<file path="src/rtl/uart_baud_ctrl_if.sv">
// Bundle between the UART register file / line side and the baud-select controller.
// The controller uses the slave modport; whatever drives the requests uses master.
interface uart_baud_ctrl_if;
  logic       wr_en;
  logic [1:0] wr_data;
  logic       ab_start;
  logic       tx_busy;
  logic       rx_busy;
  logic       rx_in;
  logic [1:0] b_rate;
  logic       cfg_pending;
  logic       ab_busy;
  logic       ab_done;
  logic       ab_err;

  modport master (
    output wr_en, wr_data, ab_start, tx_busy, rx_busy, rx_in,
    input  b_rate, cfg_pending, ab_busy, ab_done, ab_err
  );

  modport slave (
    input  wr_en, wr_data, ab_start, tx_busy, rx_busy, rx_in,
    output b_rate, cfg_pending, ab_busy, ab_done, ab_err
  );
endinterface

</file>
<file path="src/rtl/uart_baud_ctrl.sv">
// Baud-select owner: applies CPU rate writes only between frames and measures the start
// bit of a 'U' on rx to pick the nearest of 4800/9600/19200/38400.
//
//  state     | meaning
//  ----------+------------------------------------------------------------
//  S_IDLE    | rate stable; accepts writes and autobaud requests
//  S_PEND    | write held until both TX and RX are idle
//  S_AB_ARM  | autobaud: waiting for the line to be idle (high)
//  S_AB_WAIT | autobaud: waiting for the start-bit falling edge
//  S_AB_MEAS | autobaud: counting the low pulse width
module uart_baud_ctrl #(
  parameter int unsigned SYS_CLK      = 100000000,
  parameter logic [1:0]  DEFAULT_RATE = 2'b01
) (
  input  logic               clk,
  input  logic               rst_n,
  uart_baud_ctrl_if.slave    ctrl_if
);

  localparam int unsigned T_MAX_I = SYS_CLK / 2400;
  localparam int          CNT_W   = $clog2(T_MAX_I) + 1;

  localparam logic [CNT_W-1:0] T_MIN = CNT_W'(SYS_CLK / 76800);
  localparam logic [CNT_W-1:0] T_11  = CNT_W'(SYS_CLK / 25600);
  localparam logic [CNT_W-1:0] T_10  = CNT_W'(SYS_CLK / 12800);
  localparam logic [CNT_W-1:0] T_01  = CNT_W'(SYS_CLK / 6400);
  localparam logic [CNT_W-1:0] T_MAX = CNT_W'(T_MAX_I);

  typedef enum logic [2:0] {
    S_IDLE,
    S_PEND,
    S_AB_ARM,
    S_AB_WAIT,
    S_AB_MEAS
  } state_t;

  state_t           state_q, state_d;
  logic [1:0]       b_rate_q, b_rate_d;
  logic [1:0]       pend_rate_q, pend_rate_d;
  logic [CNT_W-1:0] cnt_q, cnt_d;
  logic             ab_done_q, ab_done_d;
  logic             ab_err_q, ab_err_d;
  logic             rx_meta_q, rx_s_q, rx_prev_q;

  logic             both_idle;
  logic             rx_fall;
  logic [1:0]       pend_sel;
  logic [CNT_W-1:0] cnt_inc;

  assign both_idle = ~ctrl_if.tx_busy & ~ctrl_if.rx_busy;
  assign rx_fall   = rx_prev_q & ~rx_s_q;
  assign pend_sel  = ctrl_if.wr_en ? ctrl_if.wr_data : pend_rate_q;
  assign cnt_inc   = cnt_q + 1'b1;

  // Sync flops reset high so a line that is idle at reset never looks like a fall.
  always_ff @(posedge clk or negedge rst_n) begin
    if (!rst_n) begin
      rx_meta_q <= 1'b1;
      rx_s_q    <= 1'b1;
      rx_prev_q <= 1'b1;
    end else begin
      rx_meta_q <= ctrl_if.rx_in;
      rx_s_q    <= rx_meta_q;
      rx_prev_q <= rx_s_q;
    end
  end

  always_ff @(posedge clk or negedge rst_n) begin
    if (!rst_n) begin
      state_q     <= S_IDLE;
      b_rate_q    <= DEFAULT_RATE;
      pend_rate_q <= DEFAULT_RATE;
      cnt_q       <= '0;
      ab_done_q   <= 1'b0;
      ab_err_q    <= 1'b0;
    end else begin
      state_q     <= state_d;
      b_rate_q    <= b_rate_d;
      pend_rate_q <= pend_rate_d;
      cnt_q       <= cnt_d;
      ab_done_q   <= ab_done_d;
      ab_err_q    <= ab_err_d;
    end
  end

  always_comb begin
    state_d     = state_q;
    b_rate_d    = b_rate_q;
    pend_rate_d = pend_rate_q;
    cnt_d       = cnt_q;
    ab_done_d   = 1'b0;
    ab_err_d    = 1'b0;

    case (state_q)
      S_IDLE: begin
        if (ctrl_if.wr_en) begin
          if (both_idle) begin
            b_rate_d = ctrl_if.wr_data;
          end else begin
            pend_rate_d = ctrl_if.wr_data;
            state_d     = S_PEND;
          end
        end else if (ctrl_if.ab_start) begin
          state_d = S_AB_ARM;
        end
      end

      S_PEND: begin
        pend_rate_d = pend_sel;
        if (both_idle) begin
          b_rate_d = pend_sel;
          state_d  = S_IDLE;
        end
      end

      S_AB_ARM: begin
        if (rx_s_q) state_d = S_AB_WAIT;
      end

      S_AB_WAIT: begin
        if (rx_fall) begin
          cnt_d   = '0;
          state_d = S_AB_MEAS;
        end
      end

      S_AB_MEAS: begin
        if (!rx_s_q) begin
          cnt_d = (cnt_q >= T_MAX) ? T_MAX : cnt_inc;
          // A line stuck low this long is a break, not a start bit.
          if (cnt_inc >= T_MAX) begin
            ab_err_d = 1'b1;
            state_d  = S_IDLE;
          end
        end else begin
          state_d = S_IDLE;
          if (cnt_q < T_MIN) begin
            ab_err_d = 1'b1;
          end else begin
            ab_done_d = 1'b1;
            if (cnt_q < T_11)      b_rate_d = 2'b11;
            else if (cnt_q < T_10) b_rate_d = 2'b10;
            else if (cnt_q < T_01) b_rate_d = 2'b01;
            else                   b_rate_d = 2'b00;
          end
        end
      end

      default: state_d = S_IDLE;
    endcase
  end

  assign ctrl_if.b_rate      = b_rate_q;
  assign ctrl_if.cfg_pending = (state_q == S_PEND);
  assign ctrl_if.ab_busy     = (state_q == S_AB_ARM) || (state_q == S_AB_WAIT) ||
                               (state_q == S_AB_MEAS);
  assign ctrl_if.ab_done     = ab_done_q;
  assign ctrl_if.ab_err      = ab_err_q;

endmodule

</file>
<file path="src/flat_wrapper.sv">
// flat-port wrapper written by rule: the top's interface ports become plain ports
module uart_baud_ctrl_flat 
#(
  parameter int unsigned SYS_CLK      = 100000000,
  parameter logic [1:0]  DEFAULT_RATE = 2'b01
)
  (clk, rst_n, ctrl_if_wr_en, ctrl_if_wr_data, ctrl_if_ab_start, ctrl_if_tx_busy, ctrl_if_rx_busy, ctrl_if_rx_in, ctrl_if_b_rate, ctrl_if_cfg_pending, ctrl_if_ab_busy, ctrl_if_ab_done, ctrl_if_ab_err);
  uart_baud_ctrl_if ctrl_if_i ();
  input  logic clk;
  input  logic rst_n;
  input wire logic [$bits(ctrl_if_i.wr_en)-1:0] ctrl_if_wr_en;
  input wire logic [$bits(ctrl_if_i.wr_data)-1:0] ctrl_if_wr_data;
  input wire logic [$bits(ctrl_if_i.ab_start)-1:0] ctrl_if_ab_start;
  input wire logic [$bits(ctrl_if_i.tx_busy)-1:0] ctrl_if_tx_busy;
  input wire logic [$bits(ctrl_if_i.rx_busy)-1:0] ctrl_if_rx_busy;
  input wire logic [$bits(ctrl_if_i.rx_in)-1:0] ctrl_if_rx_in;
  output wire logic [$bits(ctrl_if_i.b_rate)-1:0] ctrl_if_b_rate;
  output wire logic [$bits(ctrl_if_i.cfg_pending)-1:0] ctrl_if_cfg_pending;
  output wire logic [$bits(ctrl_if_i.ab_busy)-1:0] ctrl_if_ab_busy;
  output wire logic [$bits(ctrl_if_i.ab_done)-1:0] ctrl_if_ab_done;
  output wire logic [$bits(ctrl_if_i.ab_err)-1:0] ctrl_if_ab_err;
  assign ctrl_if_i.wr_en = ctrl_if_wr_en;
  assign ctrl_if_i.wr_data = ctrl_if_wr_data;
  assign ctrl_if_i.ab_start = ctrl_if_ab_start;
  assign ctrl_if_i.tx_busy = ctrl_if_tx_busy;
  assign ctrl_if_i.rx_busy = ctrl_if_rx_busy;
  assign ctrl_if_i.rx_in = ctrl_if_rx_in;
  assign ctrl_if_b_rate = ctrl_if_i.b_rate;
  assign ctrl_if_cfg_pending = ctrl_if_i.cfg_pending;
  assign ctrl_if_ab_busy = ctrl_if_i.ab_busy;
  assign ctrl_if_ab_done = ctrl_if_i.ab_done;
  assign ctrl_if_ab_err = ctrl_if_i.ab_err;
  uart_baud_ctrl #(.SYS_CLK(SYS_CLK), .DEFAULT_RATE(DEFAULT_RATE)) u_core (.clk(clk), .rst_n(rst_n), .ctrl_if(ctrl_if_i));
endmodule
</file>
<file path="config.mk">
export PLATFORM = asap7
export DESIGN_NAME = uart_baud_ctrl_flat
export DESIGN_NICKNAME = d
export VERILOG_FILES = /design/src/rtl/uart_baud_ctrl_if.sv /design/src/rtl/uart_baud_ctrl.sv /design/src/flat_wrapper.sv
export SDC_FILE = /design/constraint.sdc
export NUM_CORES = 1
export LEC_CHECK = 0
export BUFFER_PORTS_ARGS = -buffer_cell BUFx2_ASAP7_75t_R
export CORE_MARGIN = 1.2
export CORE_UTILIZATION = 50
export CORNER = TC
export CTS_CLUSTER_DIAMETER = 20
export CTS_CLUSTER_SIZE = 28
export DETAILED_ROUTE_END_ITERATION = 7
export GPL_TIMING_DRIVEN = 0
export HOLD_SLACK_MARGIN = 10.0
export PLACE_DENSITY = 0.7
export REMOVE_ABC_BUFFERS = 1
export SYNTH_ARGS = -nofsm -noshare
export SYNTH_HDL_FRONTEND = slang
export SYNTH_SLANG_ARGS = --single-unit
</file>
<file path="constraint.sdc">
# times in ps, capacitances in fF
create_clock -name clk -period 827 [get_ports clk]
set_clock_uncertainty 5 [all_clocks]
set_input_delay 165.4 -clock clk [delete_from_list [all_inputs] [get_ports clk]]
set_output_delay 165.4 -clock clk [all_outputs]
set_load 3 [all_outputs]
</file>
==> metrics.md, run 1 <==
| Metric | Value |
|---|---|
| Leakage power | `24.0 nW` |
| Avg WL per Cell | `1.69 um` |
| CTS sink count | `28` |
| DRC Markers | `0` |
| Chip Width | `9.95 um` |
| Yosys warns | `1` |
| Post-DP Area | `30.5 um^2` |
| Mapped Area | `28.5 um^2` |
| Hold_buf cts | `0` |
| PortBufs | `14` |
| GRT Overall Usage | `6.50%` |
| Max-Cap Viols | `0` |
| Ports | `15` |
| Synth top area cells | `DFFASRHQNx1, AO21x1, OA21x2` |
| Worst Hold Class | `reg -> reg` |
| CTS H-tree depth | `1` |
| Post-route cell area | `30.9 um^2` |
| Crit path DAT | `268 ps` |
| FF+latch count, synth | `28` |
| Most frequent cells in the layout | `DFFASRHQNx1, TIEHIx1, INVx1` |
| M2 Wirelength | `211 um` |
| Worst VDD drop | `0.000681 V` |
| Worst Path Class, Setup | `reg -> out` |
| Global-route wire length before repair | `836 um` |
| Detailed placement HPWL | `366 um` |
| Syn_area_per_cell | `0.128 um^2` |
| Cell variety after synth | `34` |
| Post-CTS Setup Bufs | `0` |
| Vias in the first global route | `1795` |
| M4 routed WL | `36 um` |
| CTS Buffer Depth | `2` |
| Worst Path Required | `657 ps` |
| Final max-slew violation count | `0` |
| Final setup viols | `0` |
| Worst setup SP type | `register` |
| Die area | `99.0 um^2` |
| Seq/Total Area, Yosys | `37.3%` |
| Die span in y | `9.95 um` |
| Hold depth | `1` |
| Run status | `finished, final reports clean` |
| Core area | `54.7 um^2` |
| Post-synth top area cell | `DFFASRHQNx1` |
| Filler cell count | `305` |
| Slew HR | `59.3%` |
| Clock root cell | `BUFx2` |
| Initial Utilization | `52.1%` |
| Crit-path max FO | `8` |
| Pin count of the biggest net entering global routing | `29` |
| Clk pin slew, worst setup/hold paths | `49 ps` |
| 1st-pass router iterations | `4` |
| Hold Fails Final Rpt | `0` |
| Final worst path period need | `439 ps` |
| Tot Pwr | `0.108 mW` |
| Final Net Count | `258` |
| M3 Routed Length | `255 um` |
| Via count | `2053` |
| PostCTS Resize Cnt | `0` |
| Mapped Cells | `223` |
| Setup crit end kind | `output port` |
| Synth-to-Final Area Change | `8.60%` |
| Cts bufs inserted | `3` |
| Final worst-path cycle share | `53.0%` |
| FF-to-FF path depth | `6` |
| Share of cells above drive strength 1 | `23.8%` |
| Unrepaired setup endpoints after global routing | `no` |
| Pwr dens | `3490 mW/mm^2` |
| Final core occ | `56.5%` |
| Routed WL | `511 um` |
| Clk Latency, worst-skew pair | `54 ps` |
| Routability cong. | `0.575` |
| N_diodes | `0` |
| Setup TNS | `0 ps` |
| Measured slew at the worst slew-check pin | `130 ps` |
| Antenna viol nets, final | `0` |
| Top cell type's share of synthesized area | `37.3%` |
| Rows | `27` |
| 1st-iter DRT viols | `53` |
| Vias/cell | `6.80` |
| Fmax | `2280 MHz` |
| CTS tree | `done` |
| GR Overflow Total | `0` |
worst max-delay path, cell delays in order, from the launching register on:
cell,delay [ps]
DFFASRHQNx1,90
INVx1,36
AND3x1,43
AO21x1,22
BUFx2,23
per-layer routing:
metal,track usage [%],share of wire [%],vias up
M7,0,0,-
M6,0,0,0
M5,1.54,1.8,0
M4,1.07,7.0,9
M3,12.8,50,81
M2,16.0,41,1157
M1,-,-,806
cell usage after synthesis (all sizes together):
| cell | count |
|---|---|
| DFFASRHQN | 28 |
| INV | 23 |
| AO21 | 22 |
| BUF | 20 |
| OR3 | 17 |
| OA21 | 16 |
| AND3 | 14 |
| NAND2 | 11 |
| NOR2 | 10 |
| OAI21 | 9 |
| OR2 | 8 |
| AND2 | 7 |
| AND4 | 6 |
| OR4 | 6 |
| OA211 | 5 |
| AND5 | 3 |
| AO32 | 3 |
| AO221 | 2 |
| AOI21 | 2 |
| OAI22 | 2 |
| OR5 | 2 |
| AO22 | 1 |
| AO31 | 1 |
| AO33 | 1 |
| AOI211 | 1 |
| AOI22 | 1 |
| TIEHI | 1 |
| XNOR2 | 1 |
report_power, final:
group | leakage [nW] | switching (mW) | internal [mW]
Combinational | 19.2 | 0.0211 | 0.0212
Clock | 0.443 | 0.0125 | 0.00785
Sequential | 4.33 | 0.00938 | 0.0359
Total | 24.0 | 0.0430 | 0.0649
area by class of cell:
| type | instances | area (um^2) | share of cell area [%] |
|---|---|---|---|
| tap | 54 | 1.57 | 5.09 |
| inverter | 23 | 1.01 | 3.25 |
| sequential | 28 | 10.6 | 34.3 |
| multi-input combinational | 151 | 15.1 | 48.8 |
| timing repair buffer | 14 | 1.02 | 3.30 |
| tie | 28 | 1.22 | 3.96 |
| clock buffer | 4 | 0.394 | 1.27 |
path summary, 6_finish.rpt:
check	from	endpoint	slack, ps
max in group asynchronous	rst_n	u_core.rx_meta_q	633
worst max register to register	u_core.state_q[1]	u_core.cnt_q[4]	465
worst min-delay path	u_core.rx_meta_q	u_core.rx_s_q	40
worst max-delay path	u_core.state_q[2]	ctrl_if_ab_busy	388
min in group asynchronous	rst_n	u_core.cnt_q[6]	119
worst min register to register	u_core.rx_meta_q	u_core.rx_s_q	40
through the flow:
step	hold slack (ps)	worst slack (ps)	cells
after CTS	40.2	390	302
after floorplan	41.6	484	230
after global routing	43.8	377	302
after detailed placement	42.5	458	298
after global placement	41.8	457	298
final	39.7	388	302
kinds of logic after synthesis:
| logic type | count (synthesis) | share of synthesized area [%] |
|---|---|---|
| AND/OR/NAND/NOR | 84 | 27.2 |
| AO/OA/AOI/OAI | 66 | 25.3 |
| buffers and inverters | 43 | 9.57 |
| flip-flops | 28 | 37.3 |
| XOR/XNOR | 1 | 0.563 |
| other | 1 | 0.154 |
registers in the layout (all words and copies together), names as in the netlist:
signal and count:
u_core.ctrl_if.b_rate 2, u_core.ctrl_if.ab_done 1, u_core.ctrl_if.ab_err 1, u_core.pend_rate_q 2, u_core.rx_s_q 1, u_core.cnt_q 16, u_core.state_q 3, u_core.rx_meta_q 1
u_core.rx_prev_q 1
Power figures use the tool's default switching activity.
==> run 2: changes to the inputs <==
--- a/config.mk
+++ b/config.mk
@@ -5,6 +5,7 @@
 export SDC_FILE = /design/constraint.sdc
 export NUM_CORES = 1
 export LEC_CHECK = 0
+export ABC_AREA = 1
 export BUFFER_PORTS_ARGS = -buffer_cell BUFx2_ASAP7_75t_R
 export CORE_MARGIN = 1.2
 export CORE_UTILIZATION = 50
==> constraint.sdc (replaced) <==
# times in ps, capacitances in fF
create_clock -name clk -period 410 [get_ports clk]
set_clock_uncertainty 5 [all_clocks]
set_input_delay 82 -clock clk [delete_from_list [all_inputs] [get_ports clk]]
set_output_delay 82 -clock clk [all_outputs]
set_load 3 [all_outputs]
==> run 2 against run 1 <==
Effect of this change:
- core utilization is 0.48 points lower
- flip-flop and latch count stayed put
- register-to-register slack worse by 400 ps
- clock-buffer cell count is 1 lower
- clock power is 67% higher
- cell count is 14% higher
- critical endpoint unchanged
- highest routed layer unchanged
==> metrics.md, run 2 <==
| Metric | Value |
|---|---|
| Synth async-reset ratio | `100%` |
| Leakage power | `25.6 nW` |
| Routability cong. | `0.555` |
| CTS tree | `done` |
| Max-Cap Viols | `0` |
| Clk Latency, worst-skew pair | `54 ps` |
| Unrepaired setup endpoints after global routing | `no` |
| Pin count of the biggest net entering global routing | `29` |
| Chip Width | `10.4 um` |
| FF+latch count, synth | `28` |
| Setup TNS | `0 ps` |
| Core area | `62.6 um^2` |
| GR Overflow Total | `0` |
| Measured slew at the worst slew-check pin | `130 ps` |
| Final Net Count | `296` |
| Hold Fails Final Rpt | `0` |
| Tot Pwr | `0.241 mW` |
| Final worst-path cycle share | `85.4%` |
| Worst Hold Class | `in -> reg` |
| Worst setup SP type | `register` |
| Synth-to-Final Area Change | `8.28%` |
| 1st-iter DRT viols | `24` |
| 1st-pass router iterations | `2` |
| Die span in y | `10.4 um` |
| Mapped Cells | `255` |
| Top flop regs | `u_core.cnt_q (16), u_core.state_q (3)` |
| Via count | `2201` |
| Max FFs per register | `16` |
| Post-synth top flop | `DFFASRHQNx1` |
| Final setup viols | `0` |
| Seq/Total Area, Yosys | `32.8%` |
| Final worst path period need | `350 ps` |
| Initial Utilization | `51.8%` |
| Vias/cell | `6.40` |
| Antenna viol nets, final | `0` |
| CTS Buffer Depth | `2` |
| Hold_buf cts | `0` |
| DRC Markers | `0` |
| Cell variety after synth | `30` |
| Final core occ | `56.1%` |
| Clock root cell | `BUFx2` |
| Post-Layout Cell Count | `344` |
| Top cell type's share of synthesized area | `32.8%` |
| CTS H-tree depth | `1` |
| Pwr dens | `6880 mW/mm^2` |
| Global-route wire length before repair | `913 um` |
| Crit path DAT | `263 ps` |
| Rows | `29` |
| Most frequent cell after synthesis | `INVx1` |
| N_diodes | `0` |
| Dpl cells | `340` |
| Ports | `15` |
| Clk pin slew, worst setup/hold paths | `50 ps` |
| Worst VDD drop | `0.00162 V` |
| CTS sink count | `28` |
| Detailed placement HPWL | `438 um` |
| Cts bufs inserted | `3` |
| Biggest register | `u_core.cnt_q` |
| Share of cells above drive strength 1 | `22.7%` |
| Avg WL per Cell | `1.59 um` |
| Run status | `finished, final reports clean` |
| Fmax | `2860 MHz` |
| Commonest cells in the netlist | `INVx1, NOR2x1, DFFASRHQNx1` |
| Vias in the first global route | `1952` |
| Slew HR | `59.3%` |
| Setup crit end kind | `output port` |
| Most frequent cells in the layout | `INVx1, NOR2x1, DFFASRHQNx1, TIEHIx1` |
| Yosys warns | `1` |
| Die area | `109 um^2` |
| Worst Path Required | `323 ps` |
| Synth top area cells | `DFFASRHQNx1, NOR2x1, OAI22x1` |
| GRT Overall Usage | `6.31%` |
| Mapped Area | `32.4 um^2` |
| Crit-path max FO | `8` |
| Post-synth top area cell | `DFFASRHQNx1` |
| PortBufs | `14` |
| PostCTS Resize Cnt | `0` |
| Syn_area_per_cell | `0.127 um^2` |
| Worst Path Class, Setup | `reg -> out` |
| Routed WL | `548 um` |
| Post-CTS Setup Bufs | `0` |
| Final max-slew violation count | `0` |
| Commonest non-fill, non-tap cell in the layout | `INVx1` |
## run 2: area by class of cell
class                           count  area [um^2]
Fill cell                         360         27.5
Tap cell                           58         1.69
Multi-Input combinational cell    173         18.5
Inverter                           39         1.76
Clock inverter                      1       0.0729
Sequential cell                    28         10.6
Clock buffer                        3        0.219
Timing Repair Buffer               14         1.02
Tie cell                           28         1.22
## run 2: cells by family after synthesis
kind of cell / synth area share, %
other: 0.135
buffers and inverters: 10.1
XOR/XNOR: 4.01
AND/OR/NAND/NOR: 29.3
flip-flops: 32.8
AO/OA/AOI/OAI: 23.8
## run 2: final timing paths
path,from,end,slack (ps),cells past startpoint
setup / recovery,u_core.state_q[2],ctrl_if_ab_busy,60,4
hold / removal,ctrl_if_rx_in,u_core.rx_meta_q,15,1
setup reg to reg,u_core.cnt_q[1],u_core.state_q[1],64,11
hold reg to reg,u_core.rx_meta_q,u_core.rx_s_q,41,1
max in group asynchronous,rst_n,u_core.rx_meta_q,298,1
min in group asynchronous,rst_n,u_core.cnt_q[12],34,1
## run 2: layer usage
metal  global-route usage [%]  vias up  routed length (um)
M1                          -      862                   -
M4                       1.02       20                  36
M7                          0        -                   0
M3                       12.4       97                 261
M2                       15.4     1222                 232
M5                       1.82        0                  17
M6                          0        0                   0
## run 2: where the power goes
| part | leakage, nW | switching [mW] | internal [mW] | total [mW] |
|---|---|---|---|---|
| Combinational | 21.1 | 0.0659 | 0.0536 | 0.120 |
| Clock | 0.281 | 0.0251 | 0.00873 | 0.0338 |
| Sequential | 4.27 | 0.0162 | 0.0716 | 0.0878 |
| Total | 25.6 | 0.107 | 0.134 | 0.241 |
## run 2: worst max-delay path: stages (launching register included)
cell and delay, ps:
DFFASRHQNx1 90, INVx1 27, AND3x1 45, AO21x1 23, BUFx2 23
## run 2: through the flow
stage / instance area, um^2 / hold WS [ps] / setup slack, ps
after floorplan: 32.1 / 41.6 / 99.2
after global placement: 34.8 / 42.6 / 71.6
after detailed placement: 34.8 / 43.3 / 68.3
after CTS: 35.1 / 14.0 / 60.7
after global routing: 35.1 / 10.1 / 50.6
final: 35.1 / 15.1 / 59.9
==> run 3: changes to the inputs <==
--- a/config.mk
+++ b/config.mk
@@ -8,14 +8,13 @@
 export ABC_AREA = 1
 export BUFFER_PORTS_ARGS = -buffer_cell BUFx2_ASAP7_75t_R
 export CORE_MARGIN = 1.2
-export CORE_UTILIZATION = 50
+export CORE_UTILIZATION = 39
 export CORNER = TC
 export CTS_CLUSTER_DIAMETER = 20
 export CTS_CLUSTER_SIZE = 28
 export DETAILED_ROUTE_END_ITERATION = 7
 export GPL_TIMING_DRIVEN = 0
 export HOLD_SLACK_MARGIN = 10.0
-export PLACE_DENSITY = 0.7
 export REMOVE_ABC_BUFFERS = 1
 export SYNTH_ARGS = -nofsm -noshare
 export SYNTH_HDL_FRONTEND = slang
==> run 3 against run 2 <==
Effect of this change:
- hold slack gained 16 ps
- core utilization shrank 12 points
- final area grew 0.87%
- critical path depth is the same
- largest power group unchanged
- sequential power shrank 0.5%
- sequential share of layout area shrank 0.26 points
- first-iteration DRC count grew 17%
- highest routed layer unchanged
==> metrics.md, run 3 (synthesis gave the netlist of run 2 again) <==
| Metric | Value |
|---|---|
| Final setup viols | `0` |
| Hold depth | `2` |
| GR Overflow Total | `0` |
| Pwr dens | `6810 mW/mm^2` |
| Biggest register | `u_core.cnt_q` |
| PostCTS Resize Cnt | `0` |
| CTS sink count | `28` |
| Die span in y | `11.5 um` |
| 1st-pass router iterations | `3` |
| Antenna viol nets, final | `0` |
| Hold Fails Final Rpt | `0` |
| Via count | `2174` |
| FF-to-FF path depth | `11` |
| Switch Pwr | `0.107 mW` |
| Synth-to-Final Area Change | `9.23%` |
| Global-route wire length before repair | `963 um` |
| Avg WL per Cell | `1.61 um` |
| Clk pwr share | `14.4%` |
| Setup ws final | `61.4 ps` |
| Filler cell count | `475` |
| CP top delay family | `flip-flops` |
| Cell Chain, Critical Path | `INVx1, AND3x1, AO21x1, BUFx2` |
| Clk pin slew, worst setup/hold paths | `49 ps` |
| 1st-iter DRT viols | `28` |
| Max FFs per register | `16` |
| M3 Routed Length | `278 um` |
| Fmax | `2870 MHz` |
| CTS H-tree depth | `1` |
| Sw Ratio | `44.4%` |
| N_diodes | `0` |
| Critical Path Stages | `4` |
| HP Start | `ctrl_if_rx_in` |
| Pin count of the biggest net entering global routing | `29` |
| Chip Width | `11.5 um` |
| Worst slack at placement | `72.2 ps` |
| CTS tree | `done` |
| Setup TNS | `0 ps` |
| Worst setup SP type | `register` |
| Crit path DAT | `262 ps` |
| Final worst path period need | `349 ps` |
| DRC Markers | `0` |
| CTS Buffer Depth | `2` |
| Most frequent cells in the layout | `INVx1, NOR2x1, DFFASRHQNx1, TIEHIx1, BUFx2` |
| Detailed placement HPWL | `442 um` |
| Pint | `0.134 mW` |
| Final worst-path cycle share | `85.0%` |
| Critical Path Source | `u_core.state_q[2]` |
| Crit-path max FO | `8` |
| Vias/cell | `6.16` |
| Top flop regs | `u_core.cnt_q (16), u_core.state_q (3)` |
| M2 Wirelength | `251 um` |
| Routed WL | `569 um` |
| Share of cells above drive strength 1 | `23.0%` |
| M4 routed WL | `23 um` |
| Worst Path Required | `323 ps` |
| Clock root cell | `BUFx2` |
| Measured slew at the worst slew-check pin | `138 ps` |
| Worst VDD drop | `0.00170 V` |
| Final core occ | `43.8%` |
| Initial Utilization | `40.1%` |
| Crit path max-delay cell type | `DFFASRHQNx1` |
| GRT Overall Usage | `5.39%` |
| Final max-slew violation count | `0` |
| Sequential share of power | `36.2%` |
| Commonest non-fill, non-tap cell in the layout | `INVx1` |
| Unrepaired setup endpoints after global routing | `no` |
| Final Net Count | `297` |
| PortBufs | `14` |
| Post-Layout Cell Count | `353` |
| Core area | `80.8 um^2` |
| Rows | `33` |
| Worst Path Class, Setup | `reg -> out` |
| Slew HR | `56.9%` |
| Run status | `finished, final reports clean` |
| FF-to-FF Start | `u_core.cnt_q[1]` |
| Buffers plus inverters on the worst setup path | `2` |
| Die area | `133 um^2` |
| Tot Pwr | `0.241 mW` |
| Critical path's largest stage delay | `90 ps` |
| Ports | `15` |
| Dpl cells | `348` |
| Leakage power | `25.7 nW` |
| Comb pwr share | `49.4%` |
| Vias in the first global route | `2026` |
| Post-CTS Setup Bufs | `0` |
| Max-Cap Viols | `0` |
| Cts bufs inserted | `3` |
| Hold_buf cts | `0` |
| Routability cong. | `0.561` |
| Worst Hold Class | `in -> reg` |
| Setup crit end kind | `output port` |
| Clk Latency, worst-skew pair | `55 ps` |
-- run 3: cell types whose count changed in the layout (fill, tap and decap cells not counted) --
cell	previous run	this run
BUFx2	17	18
-- run 3: power groups by stage --
| stage | Combinational, mW | Clock (mW) | Sequential, mW |
|---|---|---|---|
| floorplan | 0.101 | 0 | 0.0875 |
| global placement | 0.118 | 0 | 0.0897 |
| detailed placement | 0.119 | 0 | 0.0897 |
| CTS | 0.120 | 0.0357 | 0.0874 |
| global route | 0.126 | 0.0378 | 0.0888 |
| finish | 0.119 | 0.0346 | 0.0874 |
-- run 3: layer usage --
layer,vias up,share of wire (%),track usage (%)
M1,863,-,-
M2,1235,44,13.2
M3,60,49,10.6
M4,16,4.0,0.893
M5,0,2.6,1.47
M6,0,0,0
M7,-,0,0
-- run 3: metrics by stage --
stage	hold slack, ps	cell area, um^2
3_5_place_dp	42.4	35.0
6_report	30.9	35.4
3_3_place_gp	41.9	35.0
4_1_cts	12.6	35.3
2_1_floorplan	41.6	32.1
5_1_grt	26.3	35.4
-- run 3: area by class of cell --
class / count / area, um^2 / share of cell area, %
well taps: 66 / 1.92 / 5.44
tie cells: 28 / 1.22 / 3.46
clock inverters: 1 / 0.0729 / 0.206
inverters: 39 / 1.76 / 4.99
flip-flops and latches: 28 / 10.6 / 30.0
clock buffers: 3 / 0.219 / 0.618
repair buffers: 15 / 1.09 / 3.09
multi-input cells: 173 / 18.5 / 52.2
-- run 3: worst paths after layout --
kind	to	slack, ps
setup / recovery	ctrl_if_ab_busy	61
hold / removal	u_core.rx_meta_q	31
setup reg to reg	u_core.state_q[1]	72
hold reg to reg	u_core.rx_s_q	40
max in group asynchronous	u_core.rx_meta_q	295
min in group asynchronous	u_core.cnt_q[13]	36
